$ cat config.mk
export PLATFORM = ihp-sg13g2
export DESIGN_NAME = dotproduct_sequencer
export DESIGN_NICKNAME = d
export VERILOG_FILES = /design/src/rtl/dotproduct_sequencer.sv
export SDC_FILE = /design/constraint.sdc
export NUM_CORES = 1
export LEC_CHECK = 0
export BUFFER_PORTS_ARGS = -buffer_cell sg13g2_buf_4
export CAP_MARGIN = 5
export CORE_MARGIN = 20
export CORE_UTILIZATION = 45
export DETAILED_ROUTE_END_ITERATION = 10
export PLACE_DENSITY_LB_ADDON = 0.3
export SYNTH_ARGS = -nofsm -noshare
export SYNTH_HDL_FRONTEND = slang
export SYNTH_SLANG_ARGS = --single-unit
$ cat constraint.sdc
create_clock -name clk -period 1.6 [get_ports clk]
set_input_delay 0.32 -clock clk [delete_from_list [all_inputs] [get_ports clk]]
set_output_delay 0.32 -clock clk [all_outputs]
set_load 0.03 [all_outputs]
$ cat src/rtl/dotproduct_sequencer.sv
// Control and feed sequencer for the dot-product datapath: CLEAR, LOAD, PREP, COMPUTE, DRAIN, DONE.
// Define DOTSEQ_ABORT_EN to add the abort input and the one-cycle ABORT cleanup state.
module dotproduct_sequencer #(
  parameter int Para_Deg         = 1,
  parameter int Data_Width_In    = 8,
  parameter int Data_Width_Out   = 16,
  parameter int Nums_SRAM_In     = 2,
  parameter int Nums_SRAM_Out    = 1,
  parameter int bits_Computation = 4,
  parameter int Nums_Computation = 1 << bits_Computation,
  parameter int Drain_Cycles     = 2
) (
  input  logic clk,
  input  logic reset,
  input  logic start,
  input  logic accumulate,
`ifdef DOTSEQ_ABORT_EN
  input  logic abort,
`endif
  input  logic in_valid,
  output logic in_ready,
  input  logic [Para_Deg*Data_Width_In-1:0] in_data_a,
  input  logic [Para_Deg*Data_Width_In-1:0] in_data_b,
  output logic busy,
  output logic done,
  output logic Mem_reset,
  output logic Comp_reset,
  output logic Mem_Index_reset,
  output logic PE_reset,
  output logic Computing,
  output logic load_old_output,
  output logic load_from_file,
  output logic [Nums_SRAM_In*Para_Deg*Data_Width_In-1:0] input_data_from_file,
  output logic [Nums_SRAM_Out*Para_Deg*Data_Width_Out-1:0] output_data_from_file
);

  localparam int IW = Nums_SRAM_In * Para_Deg * Data_Width_In;
  localparam int CW = bits_Computation;
  localparam logic [CW-1:0] CNT_LAST = CW'(Nums_Computation - 1);
  localparam logic [3:0] DRAIN_LAST = 4'(Drain_Cycles - 1);

`ifdef DOTSEQ_ABORT_EN
  typedef enum logic [2:0] {
    IDLE, CLEAR, LOAD, PREP, COMPUTE, DRAIN, DONE, ABORT
  } state_t;
`else
  typedef enum logic [2:0] {
    IDLE, CLEAR, LOAD, PREP, COMPUTE, DRAIN, DONE
  } state_t;
`endif

  state_t state;
  logic acc_q;
  logic load_last;
  logic [CW-1:0] beat_cnt;
  logic [CW-1:0] comp_cnt;
  logic [3:0] drain_cnt;

  assign output_data_from_file = '0;

  always_ff @(posedge clk or posedge reset) begin
    if (reset) begin
      state <= IDLE;
      acc_q <= 1'b0;
      load_last <= 1'b0;
      beat_cnt <= '0;
      comp_cnt <= '0;
      drain_cnt <= '0;
      in_ready <= 1'b0;
      busy <= 1'b0;
      done <= 1'b0;
      Mem_reset <= 1'b0;
      Comp_reset <= 1'b0;
      Mem_Index_reset <= 1'b0;
      PE_reset <= 1'b0;
      Computing <= 1'b0;
      load_old_output <= 1'b0;
      load_from_file <= 1'b0;
      input_data_from_file <= '0;
    end
`ifdef DOTSEQ_ABORT_EN
    else if (abort && state != IDLE) begin
      state <= ABORT;
      load_last <= 1'b0;
      in_ready <= 1'b0;
      done <= 1'b0;
      Mem_reset <= 1'b0;
      Comp_reset <= 1'b1;
      Mem_Index_reset <= 1'b1;
      PE_reset <= 1'b1;
      Computing <= 1'b0;
      load_old_output <= 1'b0;
      load_from_file <= 1'b0;
    end
`endif
    else begin
      // single-cycle strobes default low
      done <= 1'b0;
      Mem_reset <= 1'b0;
      Comp_reset <= 1'b0;
      Mem_Index_reset <= 1'b0;
      PE_reset <= 1'b0;
      load_from_file <= 1'b0;
      unique case (state)
        IDLE: begin
          if (start) begin
            state <= CLEAR;
            acc_q <= accumulate;
            busy <= 1'b1;
            Mem_reset <= ~accumulate;
            Comp_reset <= 1'b1;
            Mem_Index_reset <= 1'b1;
            PE_reset <= 1'b1;
          end
        end
        CLEAR: begin
          state <= LOAD;
          in_ready <= 1'b1;
          beat_cnt <= '0;
          load_last <= 1'b0;
        end
        LOAD: begin
          if (in_valid && in_ready) begin
            load_from_file <= 1'b1;
            input_data_from_file <= IW'({in_data_b, in_data_a});
            beat_cnt <= beat_cnt + 1'b1;
            if (beat_cnt == CNT_LAST) begin
              in_ready <= 1'b0;
              load_last <= 1'b1;
            end
          end else if (load_last) begin
            // last beat's write cycle is done
            state <= PREP;
            load_last <= 1'b0;
            Comp_reset <= 1'b1;
            Mem_Index_reset <= 1'b1;
            PE_reset <= 1'b1;
            load_old_output <= acc_q;
          end
        end
        PREP: begin
          state <= COMPUTE;
          Computing <= 1'b1;
          comp_cnt <= '0;
        end
        COMPUTE: begin
          comp_cnt <= comp_cnt + 1'b1;
          if (comp_cnt == CNT_LAST) begin
            state <= DRAIN;
            Computing <= 1'b0;
            drain_cnt <= '0;
          end
        end
        DRAIN: begin
          drain_cnt <= drain_cnt + 1'b1;
          if (drain_cnt == DRAIN_LAST) begin
            state <= DONE;
            done <= 1'b1;
            busy <= 1'b0;
            load_old_output <= 1'b0;
          end
        end
        DONE: begin
          state <= IDLE;
        end
`ifdef DOTSEQ_ABORT_EN
        ABORT: begin
          state <= IDLE;
          busy <= 1'b0;
        end
`endif
        default: begin
          state <= IDLE;
        end
      endcase
    end
  end

endmodule

==> results.toml, run 1 <==
[placement]
postPlaceCellArea_um2 = 4135
dp_slack_ns = 0.2580
hpwl_mm = 4.740
finalWeightedCongestion = 0.5240
io_buffers = 46

[pwr]
clkPwrFrac_pct = 12.4
p_sw_share_pct = 27.33
p_leak_nw = 216.7
peakVddDrop_mv = 4.015
power_mw = 3.645
seqPwrFrac_pct = 55.7
p_int_mw = 2.649
p_switching_uw = 996.3
power_density_nw_per_um2 = 847.0
p_comb_share_pct = 31.9

[worst_setup_path]
cp-end-kind = "register"
timing.reg2reg.worst_path_depth = 5
worst_r2r_endpoint = "input_data_from_file[4]"
worst_ep_required_time_ns = 1.71
worstSetupStartpoint = "state[0]"
path_max_fanout = 8
critPathKind = "register to register"
r2r_start = "state[0]"
rrSetupSlack_ns = 0.30
cp.arrival_ns = 1.41
startpoint_type = "register"
crit_end = "input_data_from_file[4]"

[cts]
cts_hold_buf = 0
clkLatencyLatePin_ns = 0.23
cts_setup_buffers = 0
numCtsBuffers = 9
cts_tree = "done"
clockRootBuffer = "buf_4"
ctsResizeCount = 0
cts_sinks = 41
clk_pin_slew_ns = 0.05
cts_buffer_depth = 2
cts_htree_levels = 3

[grt]
grt_overflow_total = 0
grt_max_degree = 9
grt_pass1_vias = 1501
grt.total_usage_pct = 5.373
grt_antenna_before_repair = 0
grt_pass1_wl_mm = 9.583

[sta]
finalMaxSlewViolations = 0
max_slew_margin_pct = 81.67
fmax_mhz = 771.8
finalSetupViolCount = 0
rsz0062_at_grt = "no"
finalWorstSetupSlack_ns = 0.3043
setup_tns_ns = 0
drv_fanout = 0
skew_ns = 0.008378
finalCritPeriodShare_pct = 80.98
hold_viol = 0
min_period_ns = 1.296
tightest_slew_ns = 0.4595

[final_layout]
postLayoutCellArea_um2 = 4304
layout_commonest_cell = "buf_4"
drive_gt1_share_pct = 23.69
seq_area_um2 = 2009
multi_input_area_um2 = 1196
fin_nets = 265
fill_cells = 379
area_growth_syn_to_layout_pct = 22.71
final_cell_mix = "55 x buf_4, 41 x dfrbpq_1, 19 x mux2_1, 16 x inv_1, 16 x tielo"
antenna_cells = 0
fin_util_pct = 58.92

[die]
core-area_um2 = 7305
die-area_um2 = 16460
nWellTaps = 0
die_x_um = 128.3
die_height_um = 128.3
initial_core_util_pct = 48.01
io_pins = 63
rows = 22

[status]
outcome = "completed"

[job]
max_cap_violations = 0

[worst_hold_path]
worstHoldPathCells = 2
hp-class = "primary input to register"

[drt]
first_pass_iters = 4
drt_iter0_markers = 57
remaining_drc_errors = 0
vias = 1336
vias_per_cell = 5.365
wirelength_mm = 5.950
routedWlPerCell_um = 23.90
ant_nets = 0

[yosys]
yosys_warnings = 1
synth.area.top_cells = "dfrbpq_1 57%, mux2_1 9.8%, buf_1 4.1%"
syn_area_um2 = 3507
yosys.area.top_type = "dfrbpq_1"
postSynthCellCount = 184
synth_seq_cells = 41
synth_top_area_share_pct = 57.27
syn_avg_cell_area_um2 = 19.06
ys_seq_area_share_pct = 57.27
synth_cell_types = 25
power groups by stage:
stage,combinational (mW),sequential (mW),clock [mW]
finish,1.16,2.03,0.452
global route,1.27,2.06,0.504
CTS,1.18,2.03,0.467
detailed placement,1.18,2.05,0
global placement,1.16,2.05,0
floorplan,0.608,2.22,0
critical path, cell delays in order (launching register included):
cell	delay, ns
dfrbpq_1	0.24
inv_1	0.11
nand4_1	0.24
inv_2	0.14
buf_1	0.23
mux2_1	0.20
synthesized netlist by cell type:
library cell,n
mux2_1,19
xnor2_1,3
nor2_1,11
tielo,1
nand2_1,8
buf_1,20
or2_1,3
nand2b_1,4
a21o_1,4
nor4_1,3
nand3_1,5
nand4_1,3
and3_1,3
inv_2,1
o21ai_1,11
dfrbpq_1,41
nor3_1,6
nand3b_1,5
a21oi_1,13
buf_8,4
or3_1,1
nor2b_1,4
and2_1,1
nor2b_2,1
inv_1,9
metrics by stage:
step | std cells | hold WS [ns]
after global placement | 233 | 0.2742
after detailed placement | 233 | 0.2832
after CTS | 249 | 0.2144
after floorplan | 199 | 0.2602
after global routing | 249 | 0.2075
final | 249 | 0.2247
logic make-up (layout without fill, tap and decap cells):
kind of cell	Yosys count	count (layout)	synth area share, %
muxes	19	19	9.829
and+or+nand+nor	58	58	15.36
DFF	41	41	57.27
xor gates and xnor gates	3	3	1.242
buffers and inverters	34	84	8.432
AOI/OAI and AO/OA	28	28	7.656
other	1	16	0.2069
layer usage:
metal	vias to the layer above	wire (um)	GRT usage, %
Metal1	749	-	-
Metal2	581	2973	12.63
Metal4	0	21	0
Metal3	6	2956	9.241
Metal5	-	0	0
worst min-delay path by stage:
stage,startpoint,endpoint,slack [ns]
2_1_floorplan,load_last,load_last,0.26
3_3_place_gp,load_last,load_last,0.27
3_5_place_dp,load_last,load_last,0.28
4_1_cts,accumulate,Mem_reset,0.21
5_1_grt,accumulate,Mem_reset,0.21
6_report,accumulate,Mem_reset,0.22
state kept, by name, indices dropped and copies added (netlist names), 3 cells and up:
signal                flops
beat_cnt                  4
state                     3
comp_cnt                  4
drain_cnt                 4
input_data_from_file     16
cell type report:
| type | instances | area share [%] |
|---|---|---|
| Clock buffer | 9 | 3.035 |
| Sequential cell | 41 | 46.67 |
| Multi-Input combinational cell | 108 | 27.78 |
| Timing Repair Buffer | 58 | 17.62 |
| Tie cell | 16 | 2.698 |
| Inverter | 10 | 1.307 |
| Clock inverter | 7 | 0.8853 |
Power figures use the tool's default switching activity.
==> run 2, diff against run 1 <==
Settings changed: ABC_AREA set to 1.
Clock period 1.6 ns to 1.2 ns, I/O delays scaled along.
==> run 2 against run 1 <==
Net effect:
- clock power up 33%
- sequential share of layout area increased by 0.36 points
- cell count grew 2.4%
- sequential power up 39%
- via count is 1.2% lower
- synthesized cell count rose by 2.2%
- worst hold slack worse by 0.075 ns
- die area down 1.7%
- critical path depth unchanged
- first-iteration DRC count fell by 37%
- largest power group unchanged
==> results.toml, run 2 <==
[cts]
cts_tree = "done"
cts_setup_buffers = 0
ctsResizeCount = 0
cts_buffer_depth = 2
clk_pin_slew_ns = 0.04
cts_htree_levels = 3
numCtsBuffers = 9
cts_sinks = 41
clockRootBuffer = "buf_4"
cts_hold_buf = 0
clkLatencyLatePin_ns = 0.23

[worst_setup_path]
critPathKind = "register to register"
worst_ep_required_time_ns = 1.31
r2r_start = "state[1]"
cp.arrival_ns = 1.18
slowest_delay_ns = 0.27
worstSetupStartpoint = "state[1]"
timing.reg2reg.worst_path_depth = 5
cp-end-kind = "register"
slowest_stage = "dfrbpq_1"
cp_cell_sequence = "inv_4, nor3_2, nand2b_2, buf_2, mux2_1"
worst_r2r_endpoint = "input_data_from_file[14]"
worst-path-buf-inv = 2
rrSetupSlack_ns = 0.12
path_max_fanout = 8
path_delay_family = "simple AND/OR/NAND/NOR gates"
startpoint_type = "register"

[drt]
wirelength_mm = 5.745
remaining_drc_errors = 0
vias = 1320
drt-metal2-wl_mm = 2.839
ant_nets = 0
wl_metal3_mm = 2.805
drt_iter0_markers = 36
routedWlPerCell_um = 22.53
first_pass_iters = 4
wl_metal4_um = 100
vias_per_cell = 5.176

[pwr]
power_mw = 5.029
power_density_nw_per_um2 = 1177
p_sw_share_pct = 28.12
seqPwrFrac_pct = 56.0
p_switching_mw = 1.414
p_comb_share_pct = 32.1
p_leak_nw = 212.0
p_int_mw = 3.615
peakVddDrop_mv = 8.045
clkPwrFrac_pct = 12.0

[die]
rows = 22
core-area_um2 = 7225
io_pins = 63
nWellTaps = 0
initial_core_util_pct = 47.31
die_x_um = 127.2
die-area_um2 = 16170
die_height_um = 127.2

[yosys]
synth_top_area_share_pct = 58.76
ys_seq_area_share_pct = 58.76
synth.area.top_cells = "dfrbpq_1 59%, mux2_1 8.5%, nand2_1 5.1%"
postSynthCellCount = 188
synth_ff_type = "dfrbpq_1"
yosysMostFrequentCell = "dfrbpq_1"
synthTopCellsByCount = "41 x dfrbpq_1, 24 x nand2_1, 18 x buf_1, 16 x inv_1, 16 x mux2_1"
synth_seq_cells = 41
synth_cell_types = 24
yosys_warnings = 1
yosys.area.top_type = "dfrbpq_1"
syn_area_um2 = 3418
syn_avg_cell_area_um2 = 18.18

[sta]
finalSetupViolCount = 0
setup_tns_ns = 0
finalCritPeriodShare_pct = 89.59
min_period_ns = 1.075
fmax_mhz = 930.2
skew_ns = 0.005312
finalMaxSlewViolations = 0
tightest_slew_ns = 0.2451
rsz0062_at_grt = "no"
finalWorstSetupSlack_ns = 0.1249
max_slew_margin_pct = 90.22
drv_fanout = 0
hold_viol = 0

[job]
max_cap_violations = 0

[placement]
finalWeightedCongestion = 0.5421
io_buffers = 46
hpwl_mm = 4.685
dp_slack_ns = 0.1156

[grt]
grt_antenna_before_repair = 0
grt.total_usage_pct = 5.384
grt_pass1_wl_mm = 9.374
grt_max_degree = 9
grt_overflow_total = 0
grt_pass1_vias = 1541

[final_layout]
area_growth_syn_to_layout_pct = 24.95
fill_cells = 389
final_cell_mix = "57 x buf_4, 41 x dfrbpq_1, 24 x nand2_1, 23 x inv_1"
largest_register_ffs = 16
layout_commonest_cell = "buf_4"
drive_gt1_share_pct = 27.45
fin_nets = 271
largest-register = "input_data_from_file"
antenna_cells = 0

[worst_hold_path]
min_from = "accumulate"
worstHoldPathCells = 2
hp-class = "primary input to register"
min_to = "Mem_reset"

[status]
outcome = "completed"
run 2: power groups by stage:
stage / Combinational, mW / Clock (mW) / Sequential [mW]
6_report: 1.61 / 0.602 / 2.82
5_1_grt: 1.77 / 0.674 / 2.86
4_1_cts: 1.64 / 0.614 / 2.82
3_5_place_dp: 1.64 / 0 / 2.84
3_3_place_gp: 1.60 / 0 / 2.84
2_1_floorplan: 0.767 / 0 / 3.09
run 2: worst max path at each step:
stage | cells past startpoint | endpoint | slack (ns)
floorplan | 1 | Computing | 0.04
global route | 7 | drain_cnt[2] | 0.06
CTS | 5 | input_data_from_file[4] | 0.12
detailed placement | 5 | input_data_from_file[4] | 0.12
finish | 5 | input_data_from_file[14] | 0.12
global placement | 5 | input_data_from_file[4] | 0.14
run 2: routing by layer:
layer   GRT usage (%)  part of all wire, %  vias to the layer above
Metal3          9.229                   49                       18
Metal4         0.3253                  1.7                        0
Metal5              0                    0                        -
Metal2          12.39                   49                      567
Metal1              -                    -                      735
run 2: cells by family after synthesis:
| kind of cell | Yosys count | synth area share, % |
|---|---|---|
| AND/OR/NAND/NOR | 67 | 16.61 |
| flip-flops | 41 | 58.76 |
| buffers and inverters | 40 | 9.767 |
| AO/OA/AOI/OAI | 23 | 6.156 |
| multiplexers | 16 | 8.493 |
| other | 1 | 0.2123 |
run 2: stage by stage:
stage,area [um^2],utilization [%],instances,hold WS [ns]
final,4271,59.12,255,0.1497
after global placement,4102,56.78,239,0.2721
after floorplan,3527,-,203,0.2592
after CTS,4271,59.12,255,0.1420
after detailed placement,4102,56.78,239,0.2749
after global routing,4271,59.12,255,0.1327
run 2: layout make-up:
| class | instances | area (um^2) | area share [%] |
|---|---|---|---|
| Multi-Input combinational cell | 106 | 1069 | 25.02 |
| Sequential cell | 41 | 2009 | 47.03 |
| Timing Repair Buffer | 56 | 774.7 | 18.14 |
| Tie cell | 16 | 116.1 | 2.719 |
| Clock buffer | 9 | 130.6 | 3.059 |
| Clock inverter | 7 | 38.10 | 0.8921 |
| Inverter | 20 | 134.3 | 3.144 |
==> run 3, diff against run 2 <==
Settings changed: PLACE_DENSITY set to 0.76, PLACE_DENSITY_LB_ADDON 0.3 to unset.
==> run 3 against run 2 <==
Net effect:
- cell count down 0.39%
- power down 0.41%
- clock skew shrank 0.00083 ns
- critical path depth unchanged
- utilization down 0.48 points
- design area decreased by 0.81%
- sequential power about the same
- global-route usage is 0.26 points lower
- first-iteration DRC count down 5.6%
- via count shrank 0.68%
- die area stayed put
- fmax up 4.1%
- largest cell class unchanged
==> results.toml, run 3 (synthesis gave the netlist of run 2 again) <==
[status]
outcome = "completed"

[worst_hold_path]
min_from = "accumulate"
worstHoldPathCells = 2
min_to = "Mem_reset"
hp-class = "primary input to register"

[worst_setup_path]
critPathKind = "register to register"
cp.arrival_ns = 1.14
cp-end-kind = "register"
startpoint_type = "register"
rrSetupSlack_ns = 0.17
path_max_fanout = 8
r2r_start = "state[1]"
worst_r2r_endpoint = "input_data_from_file[3]"
worst_ep_required_time_ns = 1.30
timing.reg2reg.worst_path_depth = 5

[sta]
finalMaxSlewViolations = 0
setup_tns_ns = 0
hold_viol = 0
tightest_slew_ns = 0.2391
drv_fanout = 0
finalSetupViolCount = 0
min_period_ns = 1.032
fmax_mhz = 968.7
rsz0062_at_grt = "no"
max_slew_margin_pct = 90.46
finalCritPeriodShare_pct = 86.02
finalWorstSetupSlack_ns = 0.1677
skew_ns = 0.004482

[drt]
first_pass_iters = 4
vias_per_cell = 5.161
drt_iter0_markers = 34
vias = 1311
ant_nets = 0
remaining_drc_errors = 0
wirelength_mm = 5.615
routedWlPerCell_um = 22.11

[grt]
grt_pass1_vias = 1399
grt_pass1_wl_mm = 8.820
grt_max_degree = 9
grt.total_usage_pct = 5.122
grt_overflow_total = 0
grt_antenna_before_repair = 0

[final_layout]
layout_commonest_cell = "buf_4"
final_cell_mix = "55 x buf_4, 41 x dfrbpq_1, 24 x nand2_1, 23 x inv_1"
antenna_cells = 0
largest-register = "input_data_from_file"
largest_register_ffs = 16
fin_nets = 270
postLayoutCellArea_um2 = 4237
drive_gt1_share_pct = 27.17
area_growth_syn_to_layout_pct = 23.94
fin_util_pct = 58.64

[die]
io_pins = 63
die_height_um = 127.2
die-area_um2 = 16170
die_x_um = 127.2
core-area_um2 = 7225
nWellTaps = 0
rows = 22
initial_core_util_pct = 47.31

[pwr]
clkPwrFrac_pct = 11.7
seqPwrFrac_pct = 56.3
power_density_nw_per_um2 = 1182
peakVddDrop_mv = 10.05
p_comb_share_pct = 32.0
p_int_mw = 3.610
p_leak_nw = 216.9
p_switching_mw = 1.398
p_sw_share_pct = 27.92

[placement]
io_buffers = 46
dp_slack_ns = 0.1447
hpwl_mm = 4.634
finalWeightedCongestion = 0.5424
postPlaceCellArea_um2 = 4068

[cts]
cts_setup_buffers = 0
cts_tree = "done"
cts_hold_buf = 0
cts_sinks = 41
cts_htree_levels = 3
clk_pin_slew_ns = 0.04
cts_buffer_depth = 2
clockRootBuffer = "buf_4"
numCtsBuffers = 9
ctsResizeCount = 0
clkLatencyLatePin_ns = 0.22

[job]
max_cap_violations = 0
-- run 3: per-stage QoR --
stage | power, mW | hold slack (ns) | instances
2_1_floorplan | 3.860 | 0.2592 | 203
3_3_place_gp | 4.426 | 0.2724 | 238
3_5_place_dp | 4.466 | 0.2742 | 238
4_1_cts | 5.063 | 0.1451 | 254
5_1_grt | 5.273 | 0.1353 | 254
6_report | 5.008 | 0.1573 | 254
-- run 3: how the worst max path moves through the flow --
stage | endpoint | startpoint | cells past startpoint | slack [ns]
floorplan | Computing | reset | 1 | 0.04
global placement | input_data_from_file[15] | in_valid | 5 | 0.18
detailed placement | input_data_from_file[3] | in_valid | 5 | 0.14
CTS | input_data_from_file[3] | state[1] | 5 | 0.16
global route | drain_cnt[2] | state[2] | 7 | 0.08
finish | input_data_from_file[3] | state[1] | 5 | 0.17
-- run 3: routing by layer --
metal	global-route usage [%]	part of all wire [%]	routed length [um]	vias to the layer above
Metal5	0	0	0	-
Metal4	0	1.2	66	0
Metal3	8.761	50	2787	12
Metal2	12.12	49	2760	558
Metal1	-	-	-	741
-- run 3: cell type report --
| cell class | instances | area [um^2] |
|---|---|---|
| fill | 370 | 2988 |
| sequential | 41 | 2009 |
| multi-input combinational | 106 | 1069 |
| timing repair buffer | 55 | 740.3 |
| inverter | 20 | 134.3 |
| clock buffer | 9 | 130.6 |
| tie | 16 | 116.1 |
| clock inverter | 7 | 38.10 |
-- run 3: power by group through the flow --
stage	Combinational [mW]	Sequential (mW)	Clock [mW]
floorplan	0.767	3.09	0
global placement	1.59	2.83	0
detailed placement	1.62	2.84	0
CTS	1.63	2.83	0.607
global route	1.75	2.87	0.656
finish	1.60	2.82	0.585
-- run 3: worst max-delay path, stage by stage, from the launching register on --
cell and delay, ns:
dfrbpq_1 0.27, inv_4 0.06, nor3_2 0.12, nand2b_2 0.15
buf_2 0.17, mux2_1 0.15
